This run uses the IHP SG13G2 PDK with a modified .lib file. The gates' delay, capacitance and power values were changed, so the results differ from those of the original IHP SG13G2. The other PDK files (.lef, .gds, wire RC) are unchanged.

[config.mk]
export PLATFORM = ihp-sg13g2
export DESIGN_NAME = mem_port_arbiter
export DESIGN_NICKNAME = d
export VERILOG_FILES = /design/src/rtl/mem_port_arbiter.sv
export SDC_FILE = /design/constraint.sdc
export NUM_CORES = 1
export LEC_CHECK = 0
export ABC_AREA = 1
export BUFFER_PORTS_ARGS = -buffer_cell sg13g2_buf_4
export CORE_ASPECT_RATIO = 1.1
export CORE_MARGIN = 24
export CORE_UTILIZATION = 23
export CTS_CLUSTER_DIAMETER = 40
export DETAILED_ROUTE_END_ITERATION = 12
export LIB_FILES = /design/modified/sg13g2_stdcell_typ_1p20V_25C.lib
export PLACE_DENSITY = 0.66
export SYNTH_ARGS = -nofsm -noshare
export SYNTH_HDL_FRONTEND = slang
export SYNTH_SLANG_ARGS = --single-unit
[constraint.sdc]
create_clock -name clk -period 1.9 [get_ports clk]
set_input_delay 0.095 -clock clk [delete_from_list [all_inputs] [get_ports clk]]
set_output_delay 0.095 -clock clk [all_outputs]
set_load 0.02 [all_outputs]
[src/rtl/mem_port_arbiter.sv]
// ---------------------------------------------------------------------------
// mem_port_arbiter
//
// Shares one single-ported unified memory between the core's instruction
// fetch port (i_*) and its load/store data port (d_*). One non-pipelined
// transaction is in flight at a time. The fixed memory read latency is
// tracked, and each response is routed back to the port that issued it.
//
// Handshake: a requester raises *_req with stable request fields. The
// transaction is accepted in the cycle in which *_gnt=1, which is
// combinational on that cycle's requests. Dropping a request before its
// grant is legal. *_rvalid pulses for exactly one cycle, MEM_LATENCY cycles
// after the grant, and *_rdata is only meaningful while *_rvalid=1
// (otherwise it is 0).
//
// Parameters:
//   MEM_LATENCY  cycles from m_en to valid m_rdata (1..4)
//   MAX_STREAK   max consecutive data grants while fetch waits (1..15)
//
// Ports:
//   clk, reset_n                       clock, synchronous active-low reset
//   i_req/i_addr -> i_gnt              fetch request / accept
//   i_rvalid/i_rdata                   fetch response
//   d_req/d_we/d_be/d_addr/d_wdata     data request
//   d_gnt, d_rvalid/d_rdata            data accept / response (0 data on store ack)
//   m_en/m_we/m_be/m_addr/m_wdata      memory request strobe and fields
//   m_rdata                            memory read data
//   busy                               a transaction is outstanding
// ---------------------------------------------------------------------------
module mem_port_arbiter #(
  parameter int unsigned MEM_LATENCY = 1,
  parameter int unsigned MAX_STREAK  = 4
) (
  input  logic        clk,
  input  logic        reset_n,
  input  logic        i_req,
  input  logic [31:0] i_addr,
  output logic        i_gnt,
  output logic        i_rvalid,
  output logic [31:0] i_rdata,
  input  logic        d_req,
  input  logic        d_we,
  input  logic [3:0]  d_be,
  input  logic [31:0] d_addr,
  input  logic [31:0] d_wdata,
  output logic        d_gnt,
  output logic        d_rvalid,
  output logic [31:0] d_rdata,
  output logic        m_en,
  output logic        m_we,
  output logic [3:0]  m_be,
  output logic [31:0] m_addr,
  output logic [31:0] m_wdata,
  input  logic [31:0] m_rdata,
  output logic        busy
);

  localparam logic [2:0] LAT        = 3'(MEM_LATENCY);
  localparam logic [3:0] STREAK_MAX = 4'(MAX_STREAK);

  typedef enum logic {
    ST_IDLE = 1'b0,
    ST_WAIT = 1'b1
  } state_e;

  // All arbiter state lives in one struct so it can be observed as a unit.
  typedef struct packed {
    state_e     state;
    logic       owner;   // 0 = fetch, 1 = data
    logic       is_wr;   // outstanding transaction is a store
    logic [2:0] cnt;     // cycles until the response is valid
    logic [3:0] streak;  // consecutive data grants while fetch waited
  } arb_state_t;

  arb_state_t st_q, st_d;

  logic resp_cycle;
  logic grant_opp;
  logic grant_i;
  logic grant_d;
  logic rvalid_any;

  // Grant decision
  always_comb begin
    // The response cycle is also a grant opportunity, which gives one
    // transaction per MEM_LATENCY cycles when requests are back to back.
    resp_cycle = (st_q.state == ST_WAIT) && (st_q.cnt == 3'd1);
    grant_opp  = reset_n && ((st_q.state == ST_IDLE) || resp_cycle);
    // Data wins a tie, except when fetch has already lost MAX_STREAK times.
    grant_d    = grant_opp && d_req && !(i_req && (st_q.streak == STREAK_MAX));
    grant_i    = grant_opp && i_req && !grant_d;
    rvalid_any = reset_n && resp_cycle;
  end

  // Next state
  always_comb begin
    st_d = st_q;
    if (grant_i || grant_d) begin
      st_d.state = ST_WAIT;
      st_d.cnt   = LAT;
      st_d.owner = grant_d;
      st_d.is_wr = grant_d && d_we;
    end else if (st_q.state == ST_WAIT) begin
      if (st_q.cnt <= 3'd1) begin
        st_d.state = ST_IDLE;
        st_d.cnt   = 3'd0;
      end else begin
        st_d.cnt = st_q.cnt - 3'd1;
      end
    end

    // The streak only counts data wins while fetch is actually waiting.
    if (!i_req || grant_i) begin
      st_d.streak = 4'd0;
    end else if (grant_d && (st_q.streak != STREAK_MAX)) begin
      st_d.streak = st_q.streak + 4'd1;
    end
  end

  always_ff @(posedge clk) begin
    if (!reset_n) begin
      st_q.state  <= ST_IDLE;
      st_q.owner  <= 1'b0;
      st_q.is_wr  <= 1'b0;
      st_q.cnt    <= 3'd0;
      st_q.streak <= 4'd0;
    end else begin
      st_q <= st_d;
    end
  end

  // Memory request: driven from the winner, all zero when there is no grant.
  always_comb begin
    m_en    = grant_i || grant_d;
    m_we    = 1'b0;
    m_be    = 4'h0;
    m_addr  = 32'h0;
    m_wdata = 32'h0;
    if (grant_d) begin
      m_we    = d_we;
      m_be    = d_we ? d_be : 4'hF;
      m_addr  = d_addr;
      m_wdata = d_wdata;
    end else if (grant_i) begin
      m_be   = 4'hF;
      m_addr = i_addr;
    end
  end

  // Responses and status. While reset_n=0 everything is held at 0, so an
  // abandoned transaction can never surface.
  always_comb begin
    i_gnt    = grant_i;
    d_gnt    = grant_d;
    i_rvalid = rvalid_any && !st_q.owner;
    d_rvalid = rvalid_any && st_q.owner;
    i_rdata  = i_rvalid ? m_rdata : 32'h0;
    d_rdata  = (d_rvalid && !st_q.is_wr) ? m_rdata : 32'h0;
    busy     = reset_n && (st_q.state == ST_WAIT);
  end

endmodule
[ihp-sg13g2_excerpts/config.mk]
# Excerpt of ihp-sg13g2/config.mk
# The design's config.mk overrides what is set with ?=.
export DONT_USE_CELLS += \
sg13g2_lgcp_1 \
sg13g2_sighold \
sg13g2_slgcp_1 \
sg13g2_dfrbp_2
export IO_PLACER_V ?= Metal2
export IO_PLACER_H ?= Metal3
export MIN_ROUTING_LAYER    ?= Metal2
export MAX_ROUTING_LAYER    ?= Metal5
[ihp-sg13g2_excerpts/tech.lef]
# Excerpt of ihp-sg13g2/lef/sg13g2_tech.lef
LAYER Metal2
  TYPE ROUTING ;
  DIRECTION VERTICAL ;
  PITCH 0.48 ;
  WIDTH 0.20 ;
END Metal2
LAYER Metal3
  TYPE ROUTING ;
  DIRECTION HORIZONTAL ;
  PITCH 0.42 ;
  WIDTH 0.20 ;
END Metal3
LAYER Metal4
  TYPE ROUTING ;
  DIRECTION VERTICAL ;
  PITCH 0.48 ;
  WIDTH 0.20 ;
END Metal4
LAYER Metal5
  TYPE ROUTING ;
  DIRECTION HORIZONTAL ;
  PITCH 0.42 ;
  WIDTH 0.20 ;
END Metal5
# Excerpt of ihp-sg13g2/lef/sg13g2_stdcell.lef
SITE CoreSite
  CLASS CORE ;
  SIZE 0.48 BY 3.78 ;
END CoreSite
[ihp-sg13g2_excerpts/setRC.tcl]
# Excerpt of ihp-sg13g2/setRC.tcl
# Resistance in kohm and capacitance in pF, per um of wire. Final timing uses extracted values instead.
set_layer_rc -layer Metal2 -resistance 2.53519E-03 -capacitance 1.69121E-04
set_layer_rc -layer Metal3 -resistance 1.54329E-03 -capacitance 1.82832E-04
set_layer_rc -layer Metal4 -resistance 6.31424E-04 -capacitance 1.66454E-04
set_layer_rc -layer Metal5 -resistance 6.84051E-04 -capacitance 8.57431E-05
set_wire_rc -signal -resistance 2.07259E-03 -capacitance 1.73072E-04
set_wire_rc -clock -resistance 2.48603E-03 -capacitance 1.44812E-04
[ihp-sg13g2_excerpts/modified/cells.lib]
/* modified .lib: these are not the original PDK's values */
/* Excerpt of the modified library that the flow read. Cells: for some kinds of gate, the type with
   the most instances after synthesis (run 1). It also covers part of the worst setup path after
   synthesis (run 1). Delay tables are given for some arcs of that path, cut to the rows and columns
   near its slews and loads. Further tables are examples, with their first few index points only.
   Everything else is left out. */
/* /design/modified/sg13g2_stdcell_typ_1p20V_25C.lib (modified) */
library (sg13g2_stdcell_typ_1p20V_25C) {
  delay_model : table_lookup;
  capacitive_load_unit (1,pf);
  leakage_power_unit : "1pW";
  time_unit : "1ns";
  voltage_unit : "1V";
  nom_voltage : 1.2;
  power_lut_template (POWER_7x7ds1) {
    variable_1 : input_transition_time;
    variable_2 : total_output_net_capacitance;
  }
  lu_table_template (TIMING_DELAY_7x7ds1) {
    variable_1 : input_net_transition;
    variable_2 : total_output_net_capacitance;
  }
  power_lut_template (passive_POWER_7x1ds1) {
    variable_1 : input_transition_time;
  }
  cell (sg13g2_a21oi_1) {
    area : 9.072;
    cell_leakage_power : 66.3967;
    pin (Y) {
      direction : "output";
      function : "!((A1*A2)+B1)";
      max_capacitance : 0.3;
      timing () {
        related_pin : "A1";
        timing_sense : negative_unate;
        timing_type : combinational;
        cell_rise (TIMING_DELAY_7x7ds1) {
          index_1 ("0.0186, 0.0966, 0.174");
          index_2 ("0.001, 0.0234, 0.039");
          values ( \
            "0.0492557, 0.187638, 0.282173", \
            "0.0762802, 0.22172, 0.3167", \
            "0.0910734, 0.250375, 0.346563" \
          );
        }
      }
    }
    pin (A1) {
      direction : "input";
      capacitance : 0.00289336;
      rise_capacitance : 0.00286648;
      fall_capacitance : 0.00292024;
    }
    pin (A2) {
      direction : "input";
      capacitance : 0.00292751;
      rise_capacitance : 0.00297199;
      fall_capacitance : 0.00288303;
    }
    pin (B1) {
      direction : "input";
      capacitance : 0.00276316;
      rise_capacitance : 0.00283085;
      fall_capacitance : 0.00269548;
    }
  }
  cell (sg13g2_buf_4) {
    area : 14.5152;
    cell_leakage_power : 158.556;
    pin (X) {
      direction : "output";
      function : "A";
      max_capacitance : 1.2;
      timing () {
        related_pin : "A";
        timing_sense : positive_unate;
        timing_type : combinational;
        cell_fall (TIMING_DELAY_7x7ds1) {
          index_1 ("0.0966, 0.174");
          index_2 ("0.001, 0.0936");
          values ( \
            "0.15476, 0.255835", \
            "0.193014, 0.297323" \
          );
        }
      }
    }
    pin (A) {
      direction : "input";
      capacitance : 0.00277661;
      rise_capacitance : 0.0028944;
      fall_capacitance : 0.00265883;
    }
  }
  cell (sg13g2_dfrbpq_1) {
    area : 48.9888;
    cell_leakage_power : 229.732;
    pin (Q) {
      direction : "output";
      function : "IQ";
      max_capacitance : 0.3;
      timing () {
        related_pin : "CLK";
        timing_sense : non_unate;
        timing_type : rising_edge;
        cell_rise (TIMING_DELAY_7x7ds1) {
          index_1 ("0.0186, 0.0966");
          index_2 ("0.001, 0.0234");
          values ( \
            "0.207895, 0.294669", \
            "0.257864, 0.345404" \
          );
        }
      }
    }
    pin (CLK) {
      direction : "input";
      capacitance : 0.00285277;
      rise_capacitance : 0.00305843;
      fall_capacitance : 0.00261283;
      internal_power () {
        rise_power (passive_POWER_7x1ds1) {
          index_1 ("0.0186, 0.0966");
          values ( \
            "0.00916884, 0.00884821" \
          );
        }
      }
    }
    pin (D) {
      direction : "input";
      capacitance : 0.00146221;
      rise_capacitance : 0.00145182;
      fall_capacitance : 0.00147261;
    }
    pin (RESET_B) {
      direction : "input";
      capacitance : 0.00523926;
      rise_capacitance : 0.00524949;
      fall_capacitance : 0.00523073;
    }
    ff (IQ,IQN) {
      clear : "RESET_B'";
      clocked_on : "CLK";
      next_state : "D";
    }
  }
  cell (sg13g2_inv_1) {
    area : 5.4432;
    cell_leakage_power : 37.1719;
    pin (Y) {
      direction : "output";
      function : "!(A)";
      max_capacitance : 0.3;
      timing () {
        related_pin : "A";
        timing_sense : negative_unate;
        timing_type : combinational;
        cell_fall (TIMING_DELAY_7x7ds1) {
          index_1 ("0.0186, 0.0966, 0.174, 0.3294, 0.6408");
          index_2 ("0.001, 0.0234");
          values ( \
            "0.0204803, 0.0743126", \
            "0.0408747, 0.121385", \
            "0.051919, 0.156452", \
            "0.0658871, 0.208925", \
            "0.0850433, 0.286435" \
          );
        }
      }
    }
    pin (A) {
      direction : "input";
      capacitance : 0.00255203;
      rise_capacitance : 0.00259809;
      fall_capacitance : 0.00250598;
    }
  }
  cell (sg13g2_nand2_1) {
    area : 7.2576;
    pin (Y) {
      direction : "output";
      function : "!(A*B)";
      max_capacitance : 0.3;
      timing () {
        related_pin : "B";
        timing_sense : negative_unate;
        timing_type : combinational;
        cell_fall (TIMING_DELAY_7x7ds1) {
          index_1 ("0.0966, 0.174, 0.3294");
          index_2 ("0.001, 0.0234");
          values ( \
            "0.0793936, 0.21953", \
            "0.0983817, 0.261157", \
            "0.122803, 0.329289" \
          );
        }
      }
    }
    pin (A) {
      direction : "input";
      capacitance : 0.00225103;
      rise_capacitance : 0.00228356;
      fall_capacitance : 0.00221849;
    }
    pin (B) {
      direction : "input";
      capacitance : 0.00232293;
      rise_capacitance : 0.0024149;
      fall_capacitance : 0.00223096;
    }
  }
  cell (sg13g2_nand2_2) {
    area : 10.8864;
    cell_leakage_power : 88.3273;
    pin (Y) {
      direction : "output";
      function : "!(A*B)";
      max_capacitance : 0.6;
      internal_power () {
        related_pin : "B";
        rise_power (POWER_7x7ds1) {
          index_1 ("0.0186, 0.0966, 0.174");
          index_2 ("0.001, 0.0468, 0.078");
          values ( \
            "0.0049505, 0.00537842, 0.00530502", \
            "0.00458925, 0.00502607, 0.00507976", \
            "0.00493367, 0.00492909, 0.00499959" \
          );
        }
      }
    }
    pin (A) {
      direction : "input";
      capacitance : 0.00436146;
      rise_capacitance : 0.00443369;
      fall_capacitance : 0.00428924;
    }
    pin (B) {
      direction : "input";
      capacitance : 0.00445624;
      rise_capacitance : 0.0046428;
      fall_capacitance : 0.00426968;
    }
  }
  cell (sg13g2_nor2_1) {
    area : 7.2576;
    cell_leakage_power : 44.7787;
    pin (Y) {
      direction : "output";
      function : "!(A+B)";
      max_capacitance : 0.3;
      timing () {
        related_pin : "B";
        timing_sense : negative_unate;
        timing_type : combinational;
        cell_rise (TIMING_DELAY_7x7ds1) {
          index_1 ("0.0186, 0.0966, 0.174");
          index_2 ("0.001, 0.0234");
          values ( \
            "0.0510389, 0.241753", \
            "0.0839784, 0.292591", \
            "0.101771, 0.340487" \
          );
        }
      }
      internal_power () {
        related_pin : "B";
        rise_power (POWER_7x7ds1) {
          index_1 ("0.0186, 0.0966, 0.174");
          index_2 ("0.001, 0.0234");
          values ( \
            "0.00261938, 0.0031093", \
            "0.00252156, 0.00281228", \
            "0.00270225, 0.00278635" \
          );
        }
      }
    }
    pin (A) {
      direction : "input";
      capacitance : 0.00252376;
      rise_capacitance : 0.00250011;
      fall_capacitance : 0.00254742;
    }
    pin (B) {
      direction : "input";
      capacitance : 0.00242282;
      rise_capacitance : 0.002484;
      fall_capacitance : 0.00236163;
    }
  }
  cell (sg13g2_nor3_2) {
    area : 16.3296;
    pin (Y) {
      direction : "output";
      function : "!(A+B+C)";
      max_capacitance : 0.6;
      timing () {
        related_pin : "B";
        timing_sense : negative_unate;
        timing_type : combinational;
        cell_rise (TIMING_DELAY_7x7ds1) {
          index_1 ("0.0186, 0.0966, 0.174");
          index_2 ("0.001, 0.0468");
          values ( \
            "0.0931644, 0.387929", \
            "0.128511, 0.429823", \
            "0.149479, 0.467532" \
          );
        }
      }
    }
    pin (A) {
      direction : "input";
      capacitance : 0.00478054;
      rise_capacitance : 0.00472595;
      fall_capacitance : 0.00483514;
    }
    pin (B) {
      direction : "input";
      capacitance : 0.00477399;
      rise_capacitance : 0.00477262;
      fall_capacitance : 0.00477536;
    }
    pin (C) {
      direction : "input";
      capacitance : 0.00462464;
      rise_capacitance : 0.00476681;
      fall_capacitance : 0.00448245;
    }
  }
  cell (sg13g2_o21ai_1) {
    area : 9.072;
    cell_leakage_power : 53.1888;
    pin (Y) {
      direction : "output";
      function : "!((A1+A2)*B1)";
      max_capacitance : 0.3;
      timing () {
        related_pin : "A1";
        timing_sense : negative_unate;
        timing_type : combinational;
        cell_rise (TIMING_DELAY_7x7ds1) {
          index_1 ("0.0186, 0.0966, 0.174");
          index_2 ("0.001, 0.0234, 0.039");
          values ( \
            "0.0835519, 0.279534, 0.41373", \
            "0.119185, 0.32004, 0.45459", \
            "0.142355, 0.354706, 0.489749" \
          );
        }
      }
    }
    pin (A1) {
      direction : "input";
      capacitance : 0.0034727;
      rise_capacitance : 0.00356811;
      fall_capacitance : 0.00337729;
    }
    pin (A2) {
      direction : "input";
      capacitance : 0.00344082;
      rise_capacitance : 0.00363337;
      fall_capacitance : 0.00324827;
    }
    pin (B1) {
      direction : "input";
      capacitance : 0.00330592;
      rise_capacitance : 0.00339861;
      fall_capacitance : 0.00321323;
    }
  }
  cell (sg13g2_tiehi) {
    area : 7.2576;
    cell_leakage_power : 29.033;
    pin (L_HI) {
      direction : "output";
      function : "1";
    }
  }
  cell (sg13g2_xnor2_1) {
    area : 14.5152;
    cell_leakage_power : 105.174;
    pin (Y) {
      direction : "output";
      function : "!(A^B)";
      max_capacitance : 0.3;
      timing () {
        related_pin : "A";
        timing_sense : non_unate;
        timing_type : combinational;
        cell_rise (TIMING_DELAY_7x7ds1) {
          index_1 ("0.0186, 0.0966");
          index_2 ("0.001, 0.0234, 0.039");
          values ( \
            "0.0707149, 0.24234, 0.359251", \
            "0.106519, 0.284158, 0.401543" \
          );
        }
      }
    }
    pin (A) {
      direction : "input";
      capacitance : 0.00624019;
      rise_capacitance : 0.00627703;
      fall_capacitance : 0.00620335;
    }
    pin (B) {
      direction : "input";
      capacitance : 0.00564802;
      rise_capacitance : 0.00567167;
      fall_capacitance : 0.00562438;
    }
  }
}
# results with the modified .lib
=== Cells and area after synthesis (run 1), for the excerpt's cell types ===
{| class="wikitable"
|+ Instances and area
! library cell !! count !! area (um^2)
|-
| nor2_1 || 77 || 558.8
|-
| nand2_2 || 71 || 772.9
|-
| nand2_1 || 51 || 370.1
|-
| inv_1 || 48 || 261.3
|-
| a21oi_1 || 13 || 117.9
|-
| buf_4 || 11 || 159.7
|-
| dfrbpq_1 || 10 || 489.9
|-
| nor3_2 || 1 || 16.3
|-
| xnor2_1 || 1 || 14.5
|-
| o21ai_1 || 1 || 9.1
|-
| tiehi || 1 || 7.3
|-
| other types (13) || 58 || 720.3
|-
| all cells || 343 || 3498.2
|}

=== Worst setup path after synthesis (run 1), arc by arc ===
OpenSTA, ideal clock, no wires.

* Path kind: register to output
* Clock arrival at the launching flip-flop: 0.0000 ns

{| class="wikitable"
|+ Arcs
! library cell !! timing arc !! transitions !! input transition (ns) !! fanout !! load (pF) !! arc delay (ns)
|-
| dfrbpq_1 || CLK -> Q || rise -> rise || 0.0000 || 4 || 0.0208 || 0.2725
|-
| nand2_1 || B -> Y || rise -> fall || 0.1238 || 2 || 0.0080 || 0.1323
|-
| nor3_2 || B -> Y || fall -> rise || 0.0902 || 1 || 0.0026 || 0.1361
|-
| inv_1 || A -> Y || rise -> fall || 0.0869 || 2 || 0.0069 || 0.0588
|-
| nor2_1 || B -> Y || fall -> rise || 0.0414 || 2 || 0.0226 || 0.2496
|-
| inv_1 || A -> Y || rise -> fall || 0.2901 || 5 || 0.0127 || 0.1320
|-
| buf_4 || A -> X || fall -> fall || 0.0970 || 10 || 0.0236 || 0.1797
|-
| nor2_1 || B -> Y || fall -> rise || 0.0546 || 1 || 0.0200 || 0.2350
|}

* Arrival: 1.3959 ns
* Required time: 1.8050 ns
* Path slack: 0.4091 ns

# results with the modified .lib
==> flow_metrics.py, run 1 <==
metrics = {
    "status": {
        "status": "complete, no violations",
    },
    "floorplan": {
        "die_w_um": 166,
        "row_count": 33,
        "core-area_mm2": 0.0146,
        "initial_core_util_pct": 23.9,
        "die_area_mm2": 0.0294,
        "fp.dieH_um": 177,
        "tapCellCount": 0,
        "pin_count": 276,
    },
    "placement": {
        "place_hpwl_mm": 17.3,
        "portBuffers": 275,
        "pre_cts_slack_ns": 0.134,
        "place.gp.congestion": 0.641,
    },
    "critical_path": {
        "cp_data_arrival_time_ns": 1.72,
        "cp_num_buf_inv": 4,
        "regToRegStartpoint": "st_q[6]",
        "start_kind": "register",
        "worstSetupEndpointType": "primary output",
        "critPathMaxFanout": 4,
        "cp_cell_sequence": "nand2_2, nor3_2, inv_1, nor2b_2, nand2b_2, buf_1, buf_8, nor2_1, buf_4",
        "reg2reg_to": "st_q[3]",
        "r2r_cells": 9,
        "max_stage_delay_ns": 0.31,
        "critical_path.top_delay_family": "buffers and inverters",
        "worstSetupPathType": "register to primary output",
        "cp_slowest_cell": "dfrbpq_2",
        "cp.required_ns": 1.80,
        "r2r_slack_ns": 0.39,
    },
    "pwr": {
        "finalPower_uw": 869,
        "leakagePower_nw": 246,
        "ir_worst_vdd_mv": 2.32,
        "power_density_mw_per_mm2": 104,
    },
    "drt": {
        "wl_mm": 19.3,
        "vias": 2951,
        "ant_nets": 0,
        "viasPerCell": 4.46,
        "remaining_drc_errors": 0,
        "drt_iter0_markers": 178,
        "wl_metal4_um": 252,
        "wire_per_inst_um": 29.1,
        "routed-wl-metal3_mm": 8.36,
        "wl_metal2_mm": 10.6,
        "firstDrtPassIters": 4,
    },
    "clock_tree": {
        "clock_path_buffers": 2,
        "numCtsBuffers": 3,
        "cts.clk_slew.worst_paths_ns": 0.06,
        "tritoncts": "done",
        "clk_latency_ns": 0.27,
        "cts_htree_levels": 1,
        "root_buffer": "buf_4",
        "cts.sinks": 10,
        "postCtsHoldBufs": 0,
    },
    "sta": {
        "min_period_ns": 1.81,
        "fmax_ghz": 0.551,
        "finClkSkew_ns": 0.00502,
        "final-hold-violation-count": 0,
        "setup_viol": 0,
        "setup_ws_ns": 0.0866,
        "worst_pin_slew_ns": 0.201,
        "post-route-period-util_pct": 95.4,
        "rsz0062_at_grt": "yes",
        "fanout_violations": 0,
        "relSlewSlack_pct": 92.0,
        "hold_ws_ns": 0.101,
        "slew_viol_final": 0,
    },
    "finish": {
        "largest_register_ffs": 10,
        "top_regs": "st_q: 10 flops",
        "max_flop_register": "st_q",
        "layout.nets": 800,
        "final_common_cell": "buf_4",
        "mostFrequentLayoutCells": "237 x buf_4, 72 x nand2_2, 57 x buf_8",
        "synthToLayoutAreaGrowth_pct": 140,
        "final_layout_size_suffix_gt1_share_pct": 66.7,
        "antennaDiodeCount": 0,
    },
    "global_routing": {
        "grt_overflow_total": 0,
        "grt_pass1_wl_mm": 25.3,
        "grt_max_degree": 9,
        "antenna_found_initial": 0,
        "grt_pass1_vias": 3041,
        "grt.total_usage_pct": 8.17,
    },
    "synth": {
        "yosysWarningCount": 1,
        "synth_seq_cells": 10,
        "ys_seq_area_share_pct": 14.0,
        "syn_avg_cell_area_um2": 10.2,
        "syn_area_mm2": 0.00350,
        "synth_cell_type_count": 24,
        "postSynthCellCount": 343,
    },
    "hold_path": {
        "hold_depth": 3,
        "whs_endpoint": "st_q[6]",
        "min-delay-start": "reset_n",
        "hp-class": "input pin to register",
    },
    "run": {
        "max_cap_viol_count": 0,
    },
}
==> cell type report <==
class	count	area [um2]
repair buffers	323	4990
tie cells	10	72.6
flip-flops and latches	10	503
multi-input cells	261	2460
inverters	54	325
clock buffers	3	43.5
fillers	827	6210
==> worst reg2reg max path, stage delays in order (launching register included) <==
cell and delay [ns]:
dfrbpq_2 0.28, inv_2 0.04, nand2_2 0.08, a21oi_2 0.10
buf_1 0.12, nand3_1 0.13, nand2_2 0.13, buf_1 0.22
nand2_1 0.15, a21oi_1 0.10
==> power by group <==
group / total (mW) / internal (mW) / switching (mW)
Combinational: 0.527 / 0.312 / 0.214
Clock: 0.0970 / 0.0509 / 0.0459
Sequential: 0.246 / 0.242 / 0.00389
==> kinds of logic after synthesis <==
kind of cell | count (synthesis) | synth area share [%]
AO/OA/AOI/OAI | 15 | 4.05
XOR/XNOR | 2 | 0.830
buffers and inverters | 71 | 19.7
flip-flops | 10 | 14.0
other | 1 | 0.207
AND/OR/NAND/NOR | 244 | 61.2
==> through the flow <==
stage / instance area [um2] / instances / utilization (%) / TNS, ns
after global routing: 8400 / 661 / 57.5 / -0.861
final: 8400 / 661 / 57.5 / 0
after global placement: 7400 / 639 / 50.7 / 0
after detailed placement: 7400 / 639 / 50.7 / 0
after CTS: 7620 / 646 / 52.2 / -0.0102
after floorplan: 3560 / 352 / - / 0
==> per-layer routing <==
layer | vias to the layer above | track usage, % | part of all wire, %
Metal2 | 1289 | 20.0 | 55
Metal3 | 38 | 13.3 | 43
Metal4 | 2 | 0 | 1.3
Metal5 | - | 0 | 0.031
Metal1 | 1622 | - | -
==> worst max path at each step <==
| stage | to | cells after the start | from | slack (ns) |
|---|---|---|---|---|
| 2_1_floorplan | i_rdata[10] | 7 | st_q[9] | 0.41 |
| 3_3_place_gp | m_addr[11] | 10 | st_q[6] | 0.22 |
| 3_5_place_dp | m_addr[13] | 10 | st_q[9] | 0.13 |
| 4_1_cts | m_wdata[10] | 10 | st_q[6] | -0.006 |
| 5_1_grt | d_rdata[9] | 9 | st_q[9] | -0.06 |
| 6_report | d_rdata[25] | 9 | st_q[9] | 0.09 |
==> cells in the mapped netlist, drive strengths merged <==
master | count | area [um2]
xnor2 | 1 | 14.5
nor2b | 34 | 312
o21ai | 1 | 9.07
nor3 | 1 | 16.3
nor2 | 83 | 624
tiehi | 1 | 7.26
inv | 54 | 323
buf | 17 | 367
xor2 | 1 | 14.5
dfrbpq | 10 | 490
a21oi | 14 | 132
nand2b | 1 | 14.5
nand2 | 122 | 1140
nand3 | 1 | 9.07
nand4 | 2 | 21.8
==> timing repair <==
action | 4_1_cts | 5_1_grt
endpoints found under the setup margin | 99 | 123
gates cloned | 0 | 0
setup buffers | 4 | 15
pin swaps | 2 | 3
gates resized for setup | 32 | 104
No activity file was read; power rests on OpenSTA's default activity.
==> run 2, diff against run 1 <==
==> constraint.sdc (replaced) <==
create_clock -name clk -period 1.9 [get_ports clk]
set_input_delay 0.19 -clock clk [delete_from_list [all_inputs] [get_ports clk]]
set_output_delay 0.19 -clock clk [all_outputs]
set_load 0.02 [all_outputs]
# results with the modified .lib
==> run 2 against run 1 <==
- the run now ends with setup timing unresolved
- sequential power hardly changed
- critical path depth stayed put
- sequential share of layout area is 0.38 points lower
- via count fell by 0.24%
- first-iteration DRC count shrank 5.1%
- worst hold slack gained 0.094 ns
- die area unchanged
==> flow_metrics.py, run 2 (synthesized netlist as in run 1, its figures left out) <==
metrics = {
    "status": {
        "status": "complete, but fails checks",
        "violations": "setup timing",
    },
    "clock_tree": {
        "cts.clk_slew.worst_paths_ns": 0.06,
        "root_buffer": "buf_4",
        "tritoncts": "done",
        "cts.sinks": 10,
        "numCtsBuffers": 3,
        "clock_path_buffers": 2,
        "postCtsHoldBufs": 0,
        "clk_latency_ns": 0.27,
        "cts_htree_levels": 1,
    },
    "finish": {
        "final_layout_size_suffix_gt1_share_pct": 71.4,
        "mostFrequentLayoutCells": "209 x buf_4, 90 x buf_8, 82 x nand2_2",
        "max_flop_register": "st_q",
        "final_common_cell": "buf_4",
        "largest_register_ffs": 10,
        "synthToLayoutAreaGrowth_pct": 155,
        "layout.nets": 796,
        "final_cells": 657,
        "antennaDiodeCount": 0,
        "top_regs": "st_q: 10 flops",
        "fin_util_pct": 61.0,
    },
    "drt": {
        "ant_nets": 0,
        "remaining_drc_errors": 0,
        "drt_iter0_markers": 169,
        "viasPerCell": 4.48,
        "wire_per_inst_um": 29.8,
        "vias": 2944,
        "wl_mm": 19.6,
        "firstDrtPassIters": 4,
    },
    "placement": {
        "dp.cells": 642,
        "portBuffers": 275,
        "place.gp.congestion": 0.633,
        "pre_cts_slack_ns": 0.111,
        "place_hpwl_mm": 17.0,
    },
    "pwr": {
        "p_sw_uw": 274,
        "seq_power_share_pct": 26.8,
        "combPwrFrac_pct": 63.0,
        "swShare_pct": 29.9,
        "ir_worst_vdd_mv": 4.26,
        "leakagePower_nw": 239,
        "pwr-share-clk_pct": 10.3,
        "p_int_uw": 644,
        "power_density_mw_per_mm2": 103,
    },
    "critical_path": {
        "cp_num_buf_inv": 5,
        "cp_cell_sequence": "buf_1, a21oi_2, nand2_2, nor2_2, inv_4, buf_1, buf_1, nor2b_1, buf_4",
        "critPathMaxFanout": 7,
        "worstSetupPathType": "register to primary output",
        "cp.required_ns": 1.71,
        "critical_path.most_common_cell": "buf_1",
        "start_kind": "register",
        "cp_slowest_cell": "dfrbpq_2",
        "startpoint": "st_q[9]",
        "regToRegStartpoint": "st_q[5]",
        "worstSetupEndpointType": "primary output",
        "critical_path.top_delay_family": "buffers and inverters",
        "cp_data_arrival_time_ns": 1.72,
        "max_stage_delay_ns": 0.29,
    },
    "sta": {
        "worst_pin_slew_ns": 0.217,
        "fanout_violations": 0,
        "hold_ws_ns": 0.195,
        "post-route-period-util_pct": 100,
        "setup_ws_ns": -0.00689,
        "final-hold-violation-count": 0,
        "slew_viol_final": 0,
        "fmax_ghz": 0.524,
        "relSlewSlack_pct": 91.3,
        "min_period_ns": 1.91,
        "setup-tns-final_ns": -0.00689,
        "finClkSkew_ns": 0.00260,
        "setup_viol": 1,
        "rsz0062_at_grt": "yes",
    },
    "global_routing": {
        "grt_pass1_vias": 3004,
        "antenna_found_initial": 0,
        "grt_overflow_total": 0,
        "grt_pass1_wl_mm": 24.6,
        "grt.total_usage_pct": 7.89,
        "grt_max_degree": 9,
    },
    "floorplan": {
        "die_area_mm2": 0.0294,
        "row_count": 33,
        "tapCellCount": 0,
        "fp.dieH_um": 177,
        "die_w_um": 166,
        "initial_core_util_pct": 23.9,
        "core-area_mm2": 0.0146,
        "pin_count": 276,
    },
    "run": {
        "max_cap_viol_count": 0,
    },
    "hold_path": {
        "hp-class": "input pin to register",
        "min-delay-start": "reset_n",
    },
}
==> run 2: cell types whose count changed in the layout (fill, tap and decap cells not counted), sizes merged <==
cell  before  now
buf      326  322
==> run 2: repair_timing <==
| item | in CTS | in global routing |
|---|---|---|
| pin swaps | 2 | 20 |
| gates resized for setup | 32 | 176 |
| setup endpoints to repair | 108 | 129 |
| setup buffers | 3 | 9 |
==> run 2: per-layer routing <==
metal	global-route usage, %	share of wire (%)	vias to the layer above	routed length [um]
Metal5	0	0	-	0
Metal4	0	2.0	0	396
Metal3	13.2	43	35	8410
Metal2	19.0	55	1290	10800
Metal1	-	-	1619	-
==> run 2: power by group through the flow <==
stage / clock network [mW] / logic [mW] / registers (mW)
final: 0.0943 / 0.579 / 0.246
after global routing: 0.108 / 0.613 / 0.246
after CTS: 0.0980 / 0.484 / 0.245
after detailed placement: 0 / 0.469 / 0.249
after global placement: 0 / 0.464 / 0.249
after floorplan: 0 / 0.210 / 0.248
==> run 2: final timing paths <==
check / endpoint / slack (ns) / cells past startpoint
setup / recovery: m_wdata[3] / -0.007 / 9
hold / removal: st_q[6] / 0.20 / 3
setup reg to reg: st_q[5] / 0.44 / 7
hold reg to reg: st_q[7] / 0.41 / 2
==> run 2: through the flow <==
stage	instance area [um2]	total power [mW]
CTS	7630	0.827
global route	8910	0.967
detailed placement	7430	0.718
floorplan	3560	0.458
finish	8910	0.919
global placement	7430	0.713
==> run 2: layout make-up <==
| cell class | instances | area (um2) |
|---|---|---|
| clock buffer | 3 | 43.5 |
| fill | 798 | 5700 |
| inverter | 54 | 330 |
| multi-input combinational | 261 | 2560 |
| sequential | 10 | 499 |
| tie | 10 | 72.6 |
| timing repair buffer | 319 | 5410 |
==> run 2: worst reg2reg max path, stage delays in order (launching register included) <==
cell      delay, ns
dfrbpq_2       0.28
nor2_1         0.09
a21oi_1        0.11
nor2_2         0.11
nor2_2         0.19
buf_1          0.27
nand2_1        0.13
nor2_1         0.11
